[src/rtl/addr_dec_pkg.sv]
// -----------------------------------------------------------------------------
// addr_dec_pkg
//   Shared definitions for the MIPS memory-path address decoder.
//   - state_t     : decoder FSM states (IDLE, DECODE, WAITS, RESP)
//   - WAIT_W      : width of one per-region wait-state field
//   - get_field() : extracts field <idx> of <width> bits from a packed
//                   parameter vector (region i lives at [i*width +: width])
// -----------------------------------------------------------------------------
package addr_dec_pkg;

    // Width of one wait-state entry in the packed WAIT parameter.
    localparam int unsigned WAIT_W      = 4;

    // Working widths for get_field(). Packed parameter vectors are
    // zero-extended to VEC_MAX_W before slicing, and a single field may be up
    // to FIELD_MAX_W bits wide (covers 64-bit addresses).
    localparam int unsigned VEC_MAX_W   = 4096;
    localparam int unsigned FIELD_MAX_W = 64;

    typedef enum logic [1:0] {
        IDLE   = 2'd0,
        DECODE = 2'd1,
        WAITS  = 2'd2,
        RESP   = 2'd3
    } state_t;

    // Pull field <idx> out of a packed vector. Intended for elaboration-time
    // use on parameters, so the wide shift folds away to constants.
    function automatic logic [FIELD_MAX_W-1:0] get_field(
        input logic [VEC_MAX_W-1:0] vec,
        input int unsigned          idx,
        input int unsigned          width
    );
        logic [VEC_MAX_W-1:0]   shifted;
        logic [FIELD_MAX_W-1:0] mask;
        shifted = vec >> (idx * width);
        if (width >= FIELD_MAX_W) begin
            mask = '1;
        end else begin
            mask = (FIELD_MAX_W'(1) << width) - FIELD_MAX_W'(1);
        end
        return FIELD_MAX_W'(shifted) & mask;
    endfunction

endpackage : addr_dec_pkg

[src/rtl/addr_region_decoder_region_match.sv]
// -----------------------------------------------------------------------------
// region_match
//   Combinational inclusive range compare for one decoder region.
//   Ports:
//     addr  in  ADDR_W  address under test
//     base  in  ADDR_W  lowest address of the region (inclusive)
//     limit in  ADDR_W  highest address of the region (inclusive)
//     hit   out 1       base <= addr <= limit, unsigned
//   A region whose limit is below its base can never satisfy both compares,
//   so it is effectively disabled without any extra logic.
// -----------------------------------------------------------------------------
module region_match #(
    parameter int unsigned ADDR_W = 32
) (
    input  logic [ADDR_W-1:0] addr,
    input  logic [ADDR_W-1:0] base,
    input  logic [ADDR_W-1:0] limit,
    output logic              hit
);

    logic above_base;
    logic below_limit;

    assign above_base  = (addr >= base);
    assign below_limit = (addr <= limit);
    assign hit         = above_base && below_limit;

endmodule : region_match

[src/rtl/addr_region_decoder.sv]
// -----------------------------------------------------------------------------
// addr_region_decoder
//   Sequential address decoder between the CPU load/store port and the
//   internal RAM / external memory. An accepted request address is compared
//   against N_REG inclusive regions; the winning region (lowest index on
//   overlap) gets a registered one-hot chip select, held for a per-region
//   number of wait states, then a one-cycle done pulse closes the request.
//
//   Optional feature macro: ADDR_DEC_ERR_EN
//     defined   : a miss raises err with done, skips wait states, drives
//                 cs = 0 and records the address in fault_addr.
//     undefined : a miss falls back to region DEFAULT_REG; no err/fault_addr.
//
//   Ports:
//     clk         in   1        rising-edge clock
//     rst         in   1        synchronous active-high reset
//     req_valid   in   1        request present
//     req_addr    in   ADDR_W   request address
//     req_ready   out  1        decoder can accept a request
//     cs          out  N_REG    one-hot chip select (registered)
//     cs_idx      out  IDX_W    encoded index of cs (0 when cs is 0)
//     busy        out  1        request in progress
//     err         out  1        miss flag, RESP cycle only (macro only)
//     fault_addr  out  ADDR_W   last missed address (macro only)
//     done        out  1        one-cycle completion pulse
//
//   Cycle sequence per request: IDLE (accept) -> DECODE -> WAITS x WAIT[i]
//   -> RESP (done) -> IDLE.
// -----------------------------------------------------------------------------
module addr_region_decoder
    import addr_dec_pkg::*;
#(
    parameter int unsigned                  ADDR_W      = 32,
    parameter int unsigned                  N_REG       = 2,
    parameter logic [N_REG*ADDR_W-1:0]      BASE        = {32'h0000_0000, 32'h0000_0D40},
    parameter logic [N_REG*ADDR_W-1:0]      LIMIT       = {32'hFFFF_FFFF, 32'h0000_113F},
    parameter logic [N_REG*WAIT_W-1:0]      WAIT        = {4'd3, 4'd0},
    parameter int                           DEFAULT_REG = N_REG - 1,
    localparam int unsigned                 IDX_W       = (N_REG > 1) ? $clog2(N_REG) : 1
) (
    input  logic              clk,
    input  logic              rst,
    input  logic              req_valid,
    input  logic [ADDR_W-1:0] req_addr,
    output logic              req_ready,
    output logic [N_REG-1:0]  cs,
    output logic [IDX_W-1:0]  cs_idx,
    output logic              busy,
`ifdef ADDR_DEC_ERR_EN
    output logic              err,
    output logic [ADDR_W-1:0] fault_addr,
`endif
    output logic              done
);

    // -------------------------------------------------------------------------
    // State and registered outputs
    // -------------------------------------------------------------------------
    state_t              state_reg;
    state_t              state_next;
    logic [ADDR_W-1:0]   addr_reg;
    logic [WAIT_W-1:0]   cnt_reg;
    logic [N_REG-1:0]    cs_reg;
    logic [IDX_W-1:0]    idx_reg;
    logic                ready_reg;
    logic                busy_reg;
    logic                done_reg;

    // -------------------------------------------------------------------------
    // Region table and match vector
    // -------------------------------------------------------------------------
    logic [N_REG-1:0]    hit;
    logic [WAIT_W-1:0]   wait_tbl [N_REG];

    genvar gi;
    generate
        for (gi = 0; gi < N_REG; gi++) begin : g_region
            localparam logic [ADDR_W-1:0] BASE_I =
                ADDR_W'(get_field(VEC_MAX_W'(BASE), gi, ADDR_W));
            localparam logic [ADDR_W-1:0] LIMIT_I =
                ADDR_W'(get_field(VEC_MAX_W'(LIMIT), gi, ADDR_W));

            assign wait_tbl[gi] = WAIT_W'(get_field(VEC_MAX_W'(WAIT), gi, WAIT_W));

            region_match #(
                .ADDR_W (ADDR_W)
            ) u_match (
                .addr   (addr_reg),
                .base   (BASE_I),
                .limit  (LIMIT_I),
                .hit    (hit[gi])
            );
        end
    endgenerate

    // -------------------------------------------------------------------------
    // Priority encoder: scan from the top down so the lowest matching index
    // is the last one written and therefore wins on overlap.
    // -------------------------------------------------------------------------
    logic [IDX_W-1:0]    hit_idx;
    logic                any_hit;

    always_comb begin
        hit_idx = '0;
        any_hit = 1'b0;
        for (int i = N_REG - 1; i >= 0; i--) begin
            if (hit[i]) begin
                hit_idx = IDX_W'(i);
                any_hit = 1'b1;
            end
        end
    end

    // Region actually used for this request. On a miss this is the fallback
    // region; with the error feature enabled the miss path overrides it.
    logic [IDX_W-1:0]    sel_idx;
    logic [N_REG-1:0]    cs_dec;
    logic [WAIT_W-1:0]   wait_sel;
    logic                miss_skip;

    assign sel_idx  = any_hit ? hit_idx : IDX_W'(DEFAULT_REG);
    assign cs_dec   = N_REG'(1) << sel_idx;
    assign wait_sel = wait_tbl[sel_idx];

`ifdef ADDR_DEC_ERR_EN
    // A miss is reported rather than steered: no chip select, no wait states.
    assign miss_skip = !any_hit;
`else
    assign miss_skip = 1'b0;
`endif

    logic accept;
    assign accept = (state_reg == IDLE) && req_valid && ready_reg;

    // -------------------------------------------------------------------------
    // FSM: state register
    // -------------------------------------------------------------------------
    always_ff @(posedge clk) begin
        if (rst) begin
            state_reg <= IDLE;
        end else begin
            state_reg <= state_next;
        end
    end

    // -------------------------------------------------------------------------
    // FSM: next-state logic
    // -------------------------------------------------------------------------
    always_comb begin
        state_next = state_reg;
        case (state_reg)
            IDLE: begin
                if (accept) begin
                    state_next = DECODE;
                end
            end
            DECODE: begin
                if (miss_skip || (wait_sel == '0)) begin
                    state_next = RESP;
                end else begin
                    state_next = WAITS;
                end
            end
            WAITS: begin
                if (cnt_reg == WAIT_W'(1)) begin
                    state_next = RESP;
                end
            end
            RESP: begin
                state_next = IDLE;
            end
            default: begin
                state_next = IDLE;
            end
        endcase
    end

    // -------------------------------------------------------------------------
    // Datapath and output registers. The handshake outputs are loaded from
    // state_next so they are registered yet line up with the state they
    // describe (done is high exactly while the FSM sits in RESP).
    // -------------------------------------------------------------------------
    always_ff @(posedge clk) begin
        if (rst) begin
            addr_reg  <= '0;
            cnt_reg   <= '0;
            cs_reg    <= '0;
            idx_reg   <= '0;
            ready_reg <= 1'b0;
            busy_reg  <= 1'b0;
            done_reg  <= 1'b0;
        end else begin
            ready_reg <= (state_next == IDLE);
            busy_reg  <= (state_next != IDLE);
            done_reg  <= (state_next == RESP);

            if (accept) begin
                addr_reg <= req_addr;
            end

            case (state_reg)
                DECODE: begin
                    if (miss_skip) begin
                        cs_reg  <= '0;
                        idx_reg <= '0;
                    end else begin
                        cs_reg  <= cs_dec;
                        idx_reg <= sel_idx;
                    end
                    cnt_reg <= wait_sel;
                end
                WAITS: begin
                    cnt_reg <= cnt_reg - WAIT_W'(1);
                end
                RESP: begin
                    // Chip select is held through RESP and dropped as the
                    // decoder returns to IDLE.
                    cs_reg  <= '0;
                    idx_reg <= '0;
                end
                default: begin
                end
            endcase
        end
    end

`ifdef ADDR_DEC_ERR_EN
    logic              err_reg;
    logic [ADDR_W-1:0] fault_addr_reg;

    always_ff @(posedge clk) begin
        if (rst) begin
            err_reg        <= 1'b0;
            fault_addr_reg <= '0;
        end else begin
            // A miss in DECODE always moves to RESP, so err coincides with done.
            err_reg <= (state_reg == DECODE) && !any_hit;
            if ((state_reg == DECODE) && !any_hit) begin
                fault_addr_reg <= addr_reg;
            end
        end
    end

    assign err        = err_reg;
    assign fault_addr = fault_addr_reg;
`endif

    assign req_ready = ready_reg;
    assign cs        = cs_reg;
    assign cs_idx    = idx_reg;
    assign busy      = busy_reg;
    assign done      = done_reg;

endmodule : addr_region_decoder

[config.mk]
export PLATFORM = ihp-sg13g2
export DESIGN_NAME = addr_region_decoder
export DESIGN_NICKNAME = d
export VERILOG_FILES = /design/src/rtl/addr_dec_pkg.sv /design/src/rtl/addr_region_decoder_region_match.sv /design/src/rtl/addr_region_decoder.sv
export SDC_FILE = /design/constraint.sdc
export NUM_CORES = 1
export LEC_CHECK = 0
export ABC_AREA = 0
export ABC_CLOCK_PERIOD_IN_PS = 3200
export BUFFER_PORTS_ARGS = -buffer_cell sg13g2_buf_2
export CAP_MARGIN = 15
export CELL_PAD_IN_SITES_DETAIL_PLACEMENT = 0
export CELL_PAD_IN_SITES_GLOBAL_PLACEMENT = 1
export CORE_MARGIN = 22
export CORE_UTILIZATION = 30
export CTS_BUF_LIST = sg13g2_buf_4 sg13g2_buf_8
export DETAILED_ROUTE_END_ITERATION = 8
export HOLD_SLACK_MARGIN = 0.08
export PLACE_DENSITY = 0.56
export REMOVE_ABC_BUFFERS = 1
export SYNTH_ARGS = -nofsm -noshare
export SYNTH_HDL_FRONTEND = slang
export SYNTH_SLANG_ARGS = --single-unit
[constraint.sdc]
create_clock -name clk -period 3.2 [get_ports clk]
set_clock_uncertainty 0.15 [all_clocks]
set_input_delay 0.48 -clock clk [delete_from_list [all_inputs] [get_ports clk]]
set_output_delay 0.48 -clock clk [all_outputs]
set_load 0.005 [all_outputs]
==> flow_metrics.tcl, run 1 <==
set metrics [dict create \
    antenna_cells 0 \
    post-route-min-period_ns 1.36 \
    synth-warning-count 1 \
    final-setup-viol-count 0 \
    critical_path.slowest_cell "dfrbpq_1" \
    netlist_instances 188 \
    cts_inserted_buffers 9 \
    drive_above_1_share_pct 17.6 \
    antenna_found_initial 0 \
    io_pins 41 \
    slew_headroom_pct 93.4 \
    yosys_register_bits 37 \
    seqPwrFrac_pct 68.4 \
    grt_use_total_pct 3.77 \
    rsz0062_at_grt "no" \
    status "finished, final reports clean" \
    largest_register_ffs 26 \
    cts.sinks 37 \
    initial_core_util_pct 30.4 \
    io_buffers 34 \
    path_max_fanout 8 \
    ys_types 30 \
    dpl_cell_area_um2 3740 \
    gr-total-overflow 0 \
    first_pass_iters 3 \
    synth_area_um2 3200 \
    yosysTopAreaCellShare_pct 56.6 \
    dp_hpwl_um 4300 \
    fp-row-count 27 \
    critPathMaxStageDelay_ns 0.24 \
    grt_pass1_vias 1517 \
    h-tree-depth 3 \
    grt_pass1_wl_um 8870 \
    die_area_um2 21700 \
    drt_iter0_markers 50 \
    ys_seq_area_share_pct 56.6 \
    total_power_w 0.000992 \
    critPathMostFrequentCell "buf_1" \
    power_density_nw_per_um2 255 \
    worstSkewPairLatency_ns 0.22 \
    reg2reg_slack_ns 1.84 \
    crit_buf_inv 2 \
    fin_nets 307 \
    final_common_cell "nand2_1" \
    gp_congestion 0.496 \
    cts_tree "done" \
    crit_type "reg -> reg" \
    coreArea_um2 10500 \
    hold_violations 0 \
    p_leak_nw 423 \
    drv_fanout 0 \
    wl_per_cell_um 19.7 \
    grt_max_degree 9 \
    crit_path_end_kind "flip-flop" \
    die_h_um 147 \
    min_path_type "reg -> reg" \
    placed_cells 261 \
    peakVddDrop_mv 1.70 \
    area_delta_synth_final_pct 21.2 \
    crit_path_cell_trace "nor2_2 -> and3_1 -> buf_1 -> buf_1 -> nand2_1 -> a21oi_1" \
    syn_area_per_cell_um2 17.0 \
    die_w_um 147 \
    layout_common_cells "nand2_1 (56), dfrbpq_1 (37), tiehi (37)" \
    hold_buffers 0 \
    maxCapViolCount 0 \
    finalCritPeriodShare_pct 42.4 \
    utilization_pct 36.9 \
    n_tap_cell 0 \
    critPathTopFamily "simple AND/OR/NAND/NOR gates" \
    max_freq_mhz 737 \
    postCtsSetupBuffers 0 \
    cts.path.max_buffers 2 \
    clkTransAtPathRegs_ns 0.04 \
    instances_no_fill 273 \
    pwr-share-comb_pct 10.1 \
    final_antenna_net_count 0 \
    worstMarginPinSlew_ns 0.166 \
    pwr-share-clk_pct 21.4 \
    cts_resized 0 \
    critPathArrivalTime_ns 1.31 \
    cp.required_ns 3.15 \
    switchingPower_w 0.000173 \
    fin_tns_setup_ns 0 \
    drv_slew 0 \
    yosys.area.top_type "dfrbpq_1" \
    switching_share_pct 17.4 \
    final_area_um2 3880 \
    cp-start-kind "flip-flop" \
    power.internal_w 0.000819 \
    drc 0 \
    ys_top_cells_by_area "dfrbpq_1 (57%), nand2_1 (13%), a21oi_1 (9.6%), nor2_1 (1.8%), mux2_1 (1.7%)" \
    cts_root_buf "buf_4" \
    finalWirelength_um 5370 \
    dr_total_vias 1326 \
    via_per_inst 4.86 \
]
[synthesized netlist by cell type]
library cell  instances
a21o_1                1
a21oi_1              34
a22oi_1               2
and2_1                1
and3_1                1
buf_1                 6
buf_2                 2
buf_4                 3
buf_8                 2
dfrbpq_1             37
inv_1                 1
mux2_1                3
nand2_1              56
nand2b_1              2
nand3_1               2
nand3b_1              3
nand4_1               1
nor2_1                8
nor2_2                1
nor2b_1               6
nor2b_2               1
nor3_1                1
nor3_2                1
nor4_1                4
nor4_2                2
o21ai_1               3
or2_1                 1
tiehi                 1
xnor2_1               1
xor2_1                1
[final timing paths]
check / from / end / cells after the start
worst min-delay path: addr_reg[17] / addr_reg[17] / 2
worst max register to register: state_reg[0] / addr_reg[26] / 6
worst max-delay path: state_reg[0] / addr_reg[26] / 6
worst min register to register: addr_reg[17] / addr_reg[17] / 2
[power by group through the flow]
stage	registers (W)	clock network (W)	logic (W)
after floorplan	0.000685	0	0.0000626
after global placement	0.000686	0	0.000102
after detailed placement	0.000687	0	0.000103
after CTS	0.000678	0.000226	0.000103
after global routing	0.000680	0.000248	0.000117
final	0.000679	0.000213	0.000101
[cells by family after synthesis]
group	count (synthesis)	synth area share [%]
AND/OR/NAND/NOR	91	24.1
AO/OA/AOI/OAI	40	11.6
flip-flops	37	56.6
buffers and inverters	14	4.93
multiplexers	3	1.70
XOR/XNOR	2	0.907
other	1	0.227
[routing by layer]
| layer | vias to the layer above | routed length (um) | global-route usage (%) |
|---|---|---|---|
| Metal3 | 0 | 2450 | 6.11 |
| Metal1 | 789 | - | - |
| Metal4 | 0 | 0 | 0 |
| Metal2 | 537 | 2920 | 9.34 |
| Metal5 | - | 0 | 0 |
[worst register-to-register path: cells and delay by family (launching register included)]
family                 cells  stage delay, ns
AO/OA/AOI/OAI              1            0.07
buffers and inverters      2            0.36
flip-flops                 1            0.24
AND/OR/NAND/NOR            3            0.43
[layout make-up]
type,count,area [um2]
timing repair buffer,50,425
inverter,1,5.44
tie,37,269
clock inverter,3,16.3
fill,708,6650
sequential,37,1810
clock buffer,9,131
multi-input combinational,136,1220
[metrics by stage]
stage | worst slack, ns | hold WS, ns
CTS | 1.78 | 0.152
detailed placement | 1.59 | 0.141
finish | 1.84 | 0.147
global placement | 1.62 | 0.139
global route | 1.66 | 0.164
floorplan | 1.67 | 0.121
No activity file was read; power rests on OpenSTA's default activity.
==> inputs of run 2 (changes only) <==
ABC_CLOCK_PERIOD_IN_PS = 1370   (was 3200)
clock period = 1.37 ns   (was 3.2 ns; I/O delays follow)
==> flow_metrics.tcl, run 2 (synthesized netlist as in run 1, its figures left out) <==
set metrics [dict create \
    fp-row-count 27 \
    placed_cells 266 \
    maxCapViolCount 0 \
    area_delta_synth_final_pct 37.1 \
    n_tap_cell 0 \
    io_pins 41 \
    h-tree-depth 3 \
    path_max_fanout 8 \
    die_w_um 147 \
    slew_headroom_pct 89.5 \
    final_antenna_net_count 0 \
    via_per_inst 4.65 \
    finalCritPeriodShare_pct 86.1 \
    power.internal_w 0.00196 \
    cts_tree "done" \
    multi_input_area_um2 1220 \
    grt_max_degree 9 \
    switching_share_pct 17.7 \
    gr-total-overflow 0 \
    fin_nets 339 \
    drv_fanout 0 \
    first_pass_iters 4 \
    gp_congestion 0.499 \
    worstSkewPairLatency_ns 0.23 \
    largest_register_ffs 26 \
    critPathArrivalTime_ns 1.13 \
    io_buffers 34 \
    grt_pass1_wl_um 9780 \
    dpl_cell_area_um2 3800 \
    wl_per_cell_um 19.3 \
    seqPwrFrac_pct 66.3 \
    hold_violations 0 \
    regArea_um2 1810 \
    worstMarginPinSlew_ns 0.263 \
    max_freq_mhz 847 \
    finalHoldWorstSlack_ns 0.148 \
    crit_type "reg -> reg" \
    cp-start-kind "flip-flop" \
    coreArea_um2 10500 \
    finalWirelength_um 5890 \
    initial_core_util_pct 30.4 \
    p_leak_nw 402 \
    cp.required_ns 1.32 \
    final_area_um2 4390 \
    instances_no_fill 305 \
    cts.path.max_buffers 2 \
    drive_above_1_share_pct 17.7 \
    die_area_um2 21700 \
    drt_iter0_markers 38 \
    layout_common_cells "nand2_1 (56), buf_2 (38), dfrbpq_1 (37), tiehi (37), a21oi_1 (34)" \
    min_path_type "reg -> reg" \
    status "finished, final reports clean" \
    pre_cts_ws_ns 0.160 \
    utilization_pct 41.7 \
    dr_total_vias 1419 \
    clkTransAtPathRegs_ns 0.04 \
    fillers 670 \
    die_h_um 147 \
    pwr-share-comb_pct 12.5 \
    peakVddDrop_mv 4.80 \
    power_density_nw_per_um2 544 \
    drv_slew 0 \
    crit_path_end_kind "flip-flop" \
    grt_pass1_vias 1620 \
    dp_hpwl_um 4390 \
    rsz0062_at_grt "no" \
    antenna_cells 0 \
    antenna_found_initial 0 \
    cts_root_buf "buf_4" \
    fin_ws_ns 0.190 \
    pwr-share-clk_pct 21.2 \
    post-route-min-period_ns 1.18 \
    switchingPower_w 0.000421 \
    final_common_cell "nand2_1" \
    drc 0 \
    final-setup-viol-count 0 \
    grt_use_total_pct 4.16 \
    cts.sinks 37 \
    cts_inserted_buffers 9 \
]
run 2: path summary, 6_finish.rpt:
path / start / to / slack (ns) / cells after the start
setup / recovery: state_reg[1] / addr_reg[20] / 0.19 / 5
setup reg to reg: state_reg[1] / addr_reg[20] / 0.19 / 5
hold / removal: addr_reg[14] / addr_reg[14] / 0.15 / 2
hold reg to reg: addr_reg[14] / addr_reg[14] / 0.15 / 2
run 2: worst max-delay path: stages, from the launching register on:
cell and delay, ns:
dfrbpq_1 0.22, nor2_2 0.07, and3_1 0.28, buf_2 0.18, nand2_1 0.08, a21oi_1 0.07
run 2: per-layer routing:
metal / track usage (%) / part of all wire, % / routed length, um / up-vias
Metal1: - / - / - / 853
Metal2: 10.8 / 56 / 3300 / 561
Metal3: 6.44 / 44 / 2580 / 5
Metal4: 0 / 0.22 / 13 / 0
Metal5: 0 / 0 / 0 / -
run 2: cell type report:
| class | count | share of cell area (%) |
|---|---|---|
| sequential | 37 | 41.3 |
| timing repair buffer | 82 | 21.2 |
| inverter | 1 | 0.124 |
| clock buffer | 9 | 2.98 |
| clock inverter | 3 | 0.372 |
| multi-input combinational | 136 | 27.9 |
| tie | 37 | 6.12 |
run 2: timing repair:
action                                 CTS  global route
hold buffers                            27             0
resized for setup                        0             0
endpoints found under the hold margin   26             0
setup buffers                            0             0
run 2: metrics by stage:
step / TNS, ns / power [W]
3_3_place_gp: 0 / 0.00186
6_report: 0 / 0.00239
2_1_floorplan: -0.818 / 0.00175
3_5_place_dp: 0 / 0.00186
4_1_cts: 0 / 0.00242
5_1_grt: 0 / 0.00250
run 2: power groups by stage:
stage	Combinational (W)	Clock, W	Sequential (W)
2_1_floorplan	0.000146	0	0.00160
3_3_place_gp	0.000256	0	0.00160
3_5_place_dp	0.000257	0	0.00160
4_1_cts	0.000304	0.000530	0.00158
5_1_grt	0.000339	0.000570	0.00159
6_report	0.000298	0.000505	0.00158
==> inputs of run 3 (changes only) <==
ABC_CLOCK_PERIOD_IN_PS = 1500   (was 1370)
clock period = 1.5 ns   (was 1.37 ns; I/O delays follow)
==> flow_metrics.tcl, run 3 (synthesized netlist as in run 1, its figures left out) <==
set metrics [dict create \
    drv_fanout 0 \
    dpl_cell_area_um2 3740 \
    critPathArrivalTime_ns 1.16 \
    instances_no_fill 301 \
    finalCritPeriodShare_pct 80.4 \
    io_buffers 34 \
    area_delta_synth_final_pct 35.3 \
    cts_inserted_buffers 9 \
    switchingPower_w 0.000384 \
    wl_per_cell_um 19.6 \
    fp-row-count 27 \
    power_density_nw_per_um2 501 \
    cp-start-kind "flip-flop" \
    final_area_um2 4330 \
    fin_nets 335 \
    largest_register_ffs 26 \
    finalWirelength_um 5910 \
    grt_use_total_pct 4.11 \
    gr-total-overflow 0 \
    cts.path.max_buffers 2 \
    postCtsSetupBuffers 0 \
    power.internal_w 0.00179 \
    rsz0062_at_grt "no" \
    cts_root_buf "buf_4" \
    max_freq_mhz 829 \
    maxCapViolCount 0 \
    cp.required_ns 1.45 \
    final_common_cell "nand2_1" \
    dr_total_vias 1446 \
    path_depth 5 \
    path_max_fanout 8 \
    critPathTopFamily "simple AND/OR/NAND/NOR gates" \
    cts_tree "done" \
    clkTransAtPathRegs_ns 0.04 \
    die_h_um 147 \
    final-setup-viol-count 0 \
    status "finished, final reports clean" \
    die_area_um2 21700 \
    post-route-min-period_ns 1.21 \
    pwr-share-comb_pct 12.1 \
    n_tap_cell 0 \
    die_w_um 147 \
    seqPwrFrac_pct 66.7 \
    crit_buf_inv 1 \
    final_antenna_net_count 0 \
    dp_hpwl_um 4480 \
    crit_type "reg -> reg" \
    hold_buffers 27 \
    grt_max_degree 9 \
    grt_pass1_vias 1606 \
    initial_core_util_pct 30.4 \
    via_per_inst 4.80 \
    h-tree-depth 3 \
    drt_iter0_markers 52 \
    antenna_cells 0 \
    cts.sinks 37 \
    io_pins 41 \
    reg2reg_depth 5 \
    hold_violations 0 \
    worstMarginPinSlew_ns 0.181 \
    min_path_type "reg -> reg" \
    peakVddDrop_mv 3.99 \
    crit_path_cell_trace "nor2_2 -> and3_1 -> buf_1 -> nand2_1 -> a21oi_1" \
    worstSkewPairLatency_ns 0.23 \
    grt_pass1_wl_um 9580 \
    slew_headroom_pct 92.8 \
    fin_tns_setup_ns 0 \
    antenna_found_initial 0 \
    drv_slew 0 \
    switching_share_pct 17.7 \
    cts_resized 0 \
    layout_common_cells "nand2_1 (56), dfrbpq_1 (37), tiehi (37)" \
    gp_congestion 0.495 \
    placed_cells 262 \
    p_leak_nw 406 \
    crit_path_end_kind "flip-flop" \
    drive_above_1_share_pct 16.3 \
    pwr-share-clk_pct 21.2 \
    coreArea_um2 10500 \
    first_pass_iters 4 \
    critPathMaxStageDelay_ns 0.24 \
    drc 0 \
    total_power_w 0.00217 \
    holdPathStages 2 \
    critical_path.slowest_cell "dfrbpq_1" \
]
[run 3: changes by cell type in the layout (fill, tap and decap cells not counted), sizes merged]
cell / change
buf: -4
[run 3: per-stage QoR]
| stage | setup slack (ns) | hold WS [ns] | util [%] |
|---|---|---|---|
| 3_5_place_dp | 0.270 | 0.142 | 35.6 |
| 3_3_place_gp | 0.261 | 0.142 | 35.6 |
| 5_1_grt | 0.182 | 0.166 | 41.1 |
| 6_report | 0.294 | 0.148 | 41.1 |
| 4_1_cts | 0.252 | 0.153 | 41.1 |
| 2_1_floorplan | 0.0554 | 0.121 | - |
[run 3: cell type report]
type | instances | area (um2)
sequential | 37 | 1810
clock inverter | 3 | 16.3
timing repair buffer | 78 | 875
inverter | 1 | 5.44
tie | 37 | 269
clock buffer | 9 | 131
multi-input combinational | 136 | 1220
fill | 678 | 6200
[run 3: power by group through the flow]
stage	sequential (W)	combinational, W	clock [W]
after floorplan	0.00146	0.000134	0
after global placement	0.00146	0.000223	0
after detailed placement	0.00146	0.000224	0
after CTS	0.00145	0.000267	0.000483
after global routing	0.00145	0.000297	0.000526
final	0.00145	0.000262	0.000460
[run 3: layer usage]
| layer | part of all wire (%) | GRT usage (%) | routed length, um |
|---|---|---|---|
| Metal4 | 0.15 | 0 | 9 |
| Metal3 | 43 | 6.26 | 2520 |
| Metal5 | 0 | 0 | 0 |
| Metal2 | 57 | 10.7 | 3390 |
[run 3: worst reg2reg max path, stage delays in order, from the launching register on]
cell,delay [ns]
dfrbpq_1,0.24
nor2_2,0.08
and3_1,0.24
buf_1,0.21
nand2_1,0.09
a21oi_1,0.08
[run 3: final timing paths]
check,from,to,slack (ns)
hold / removal,addr_reg[20],addr_reg[20],0.15
hold reg to reg,addr_reg[20],addr_reg[20],0.15
setup reg to reg,state_reg[0],addr_reg[23],0.29
setup / recovery,state_reg[0],addr_reg[23],0.29
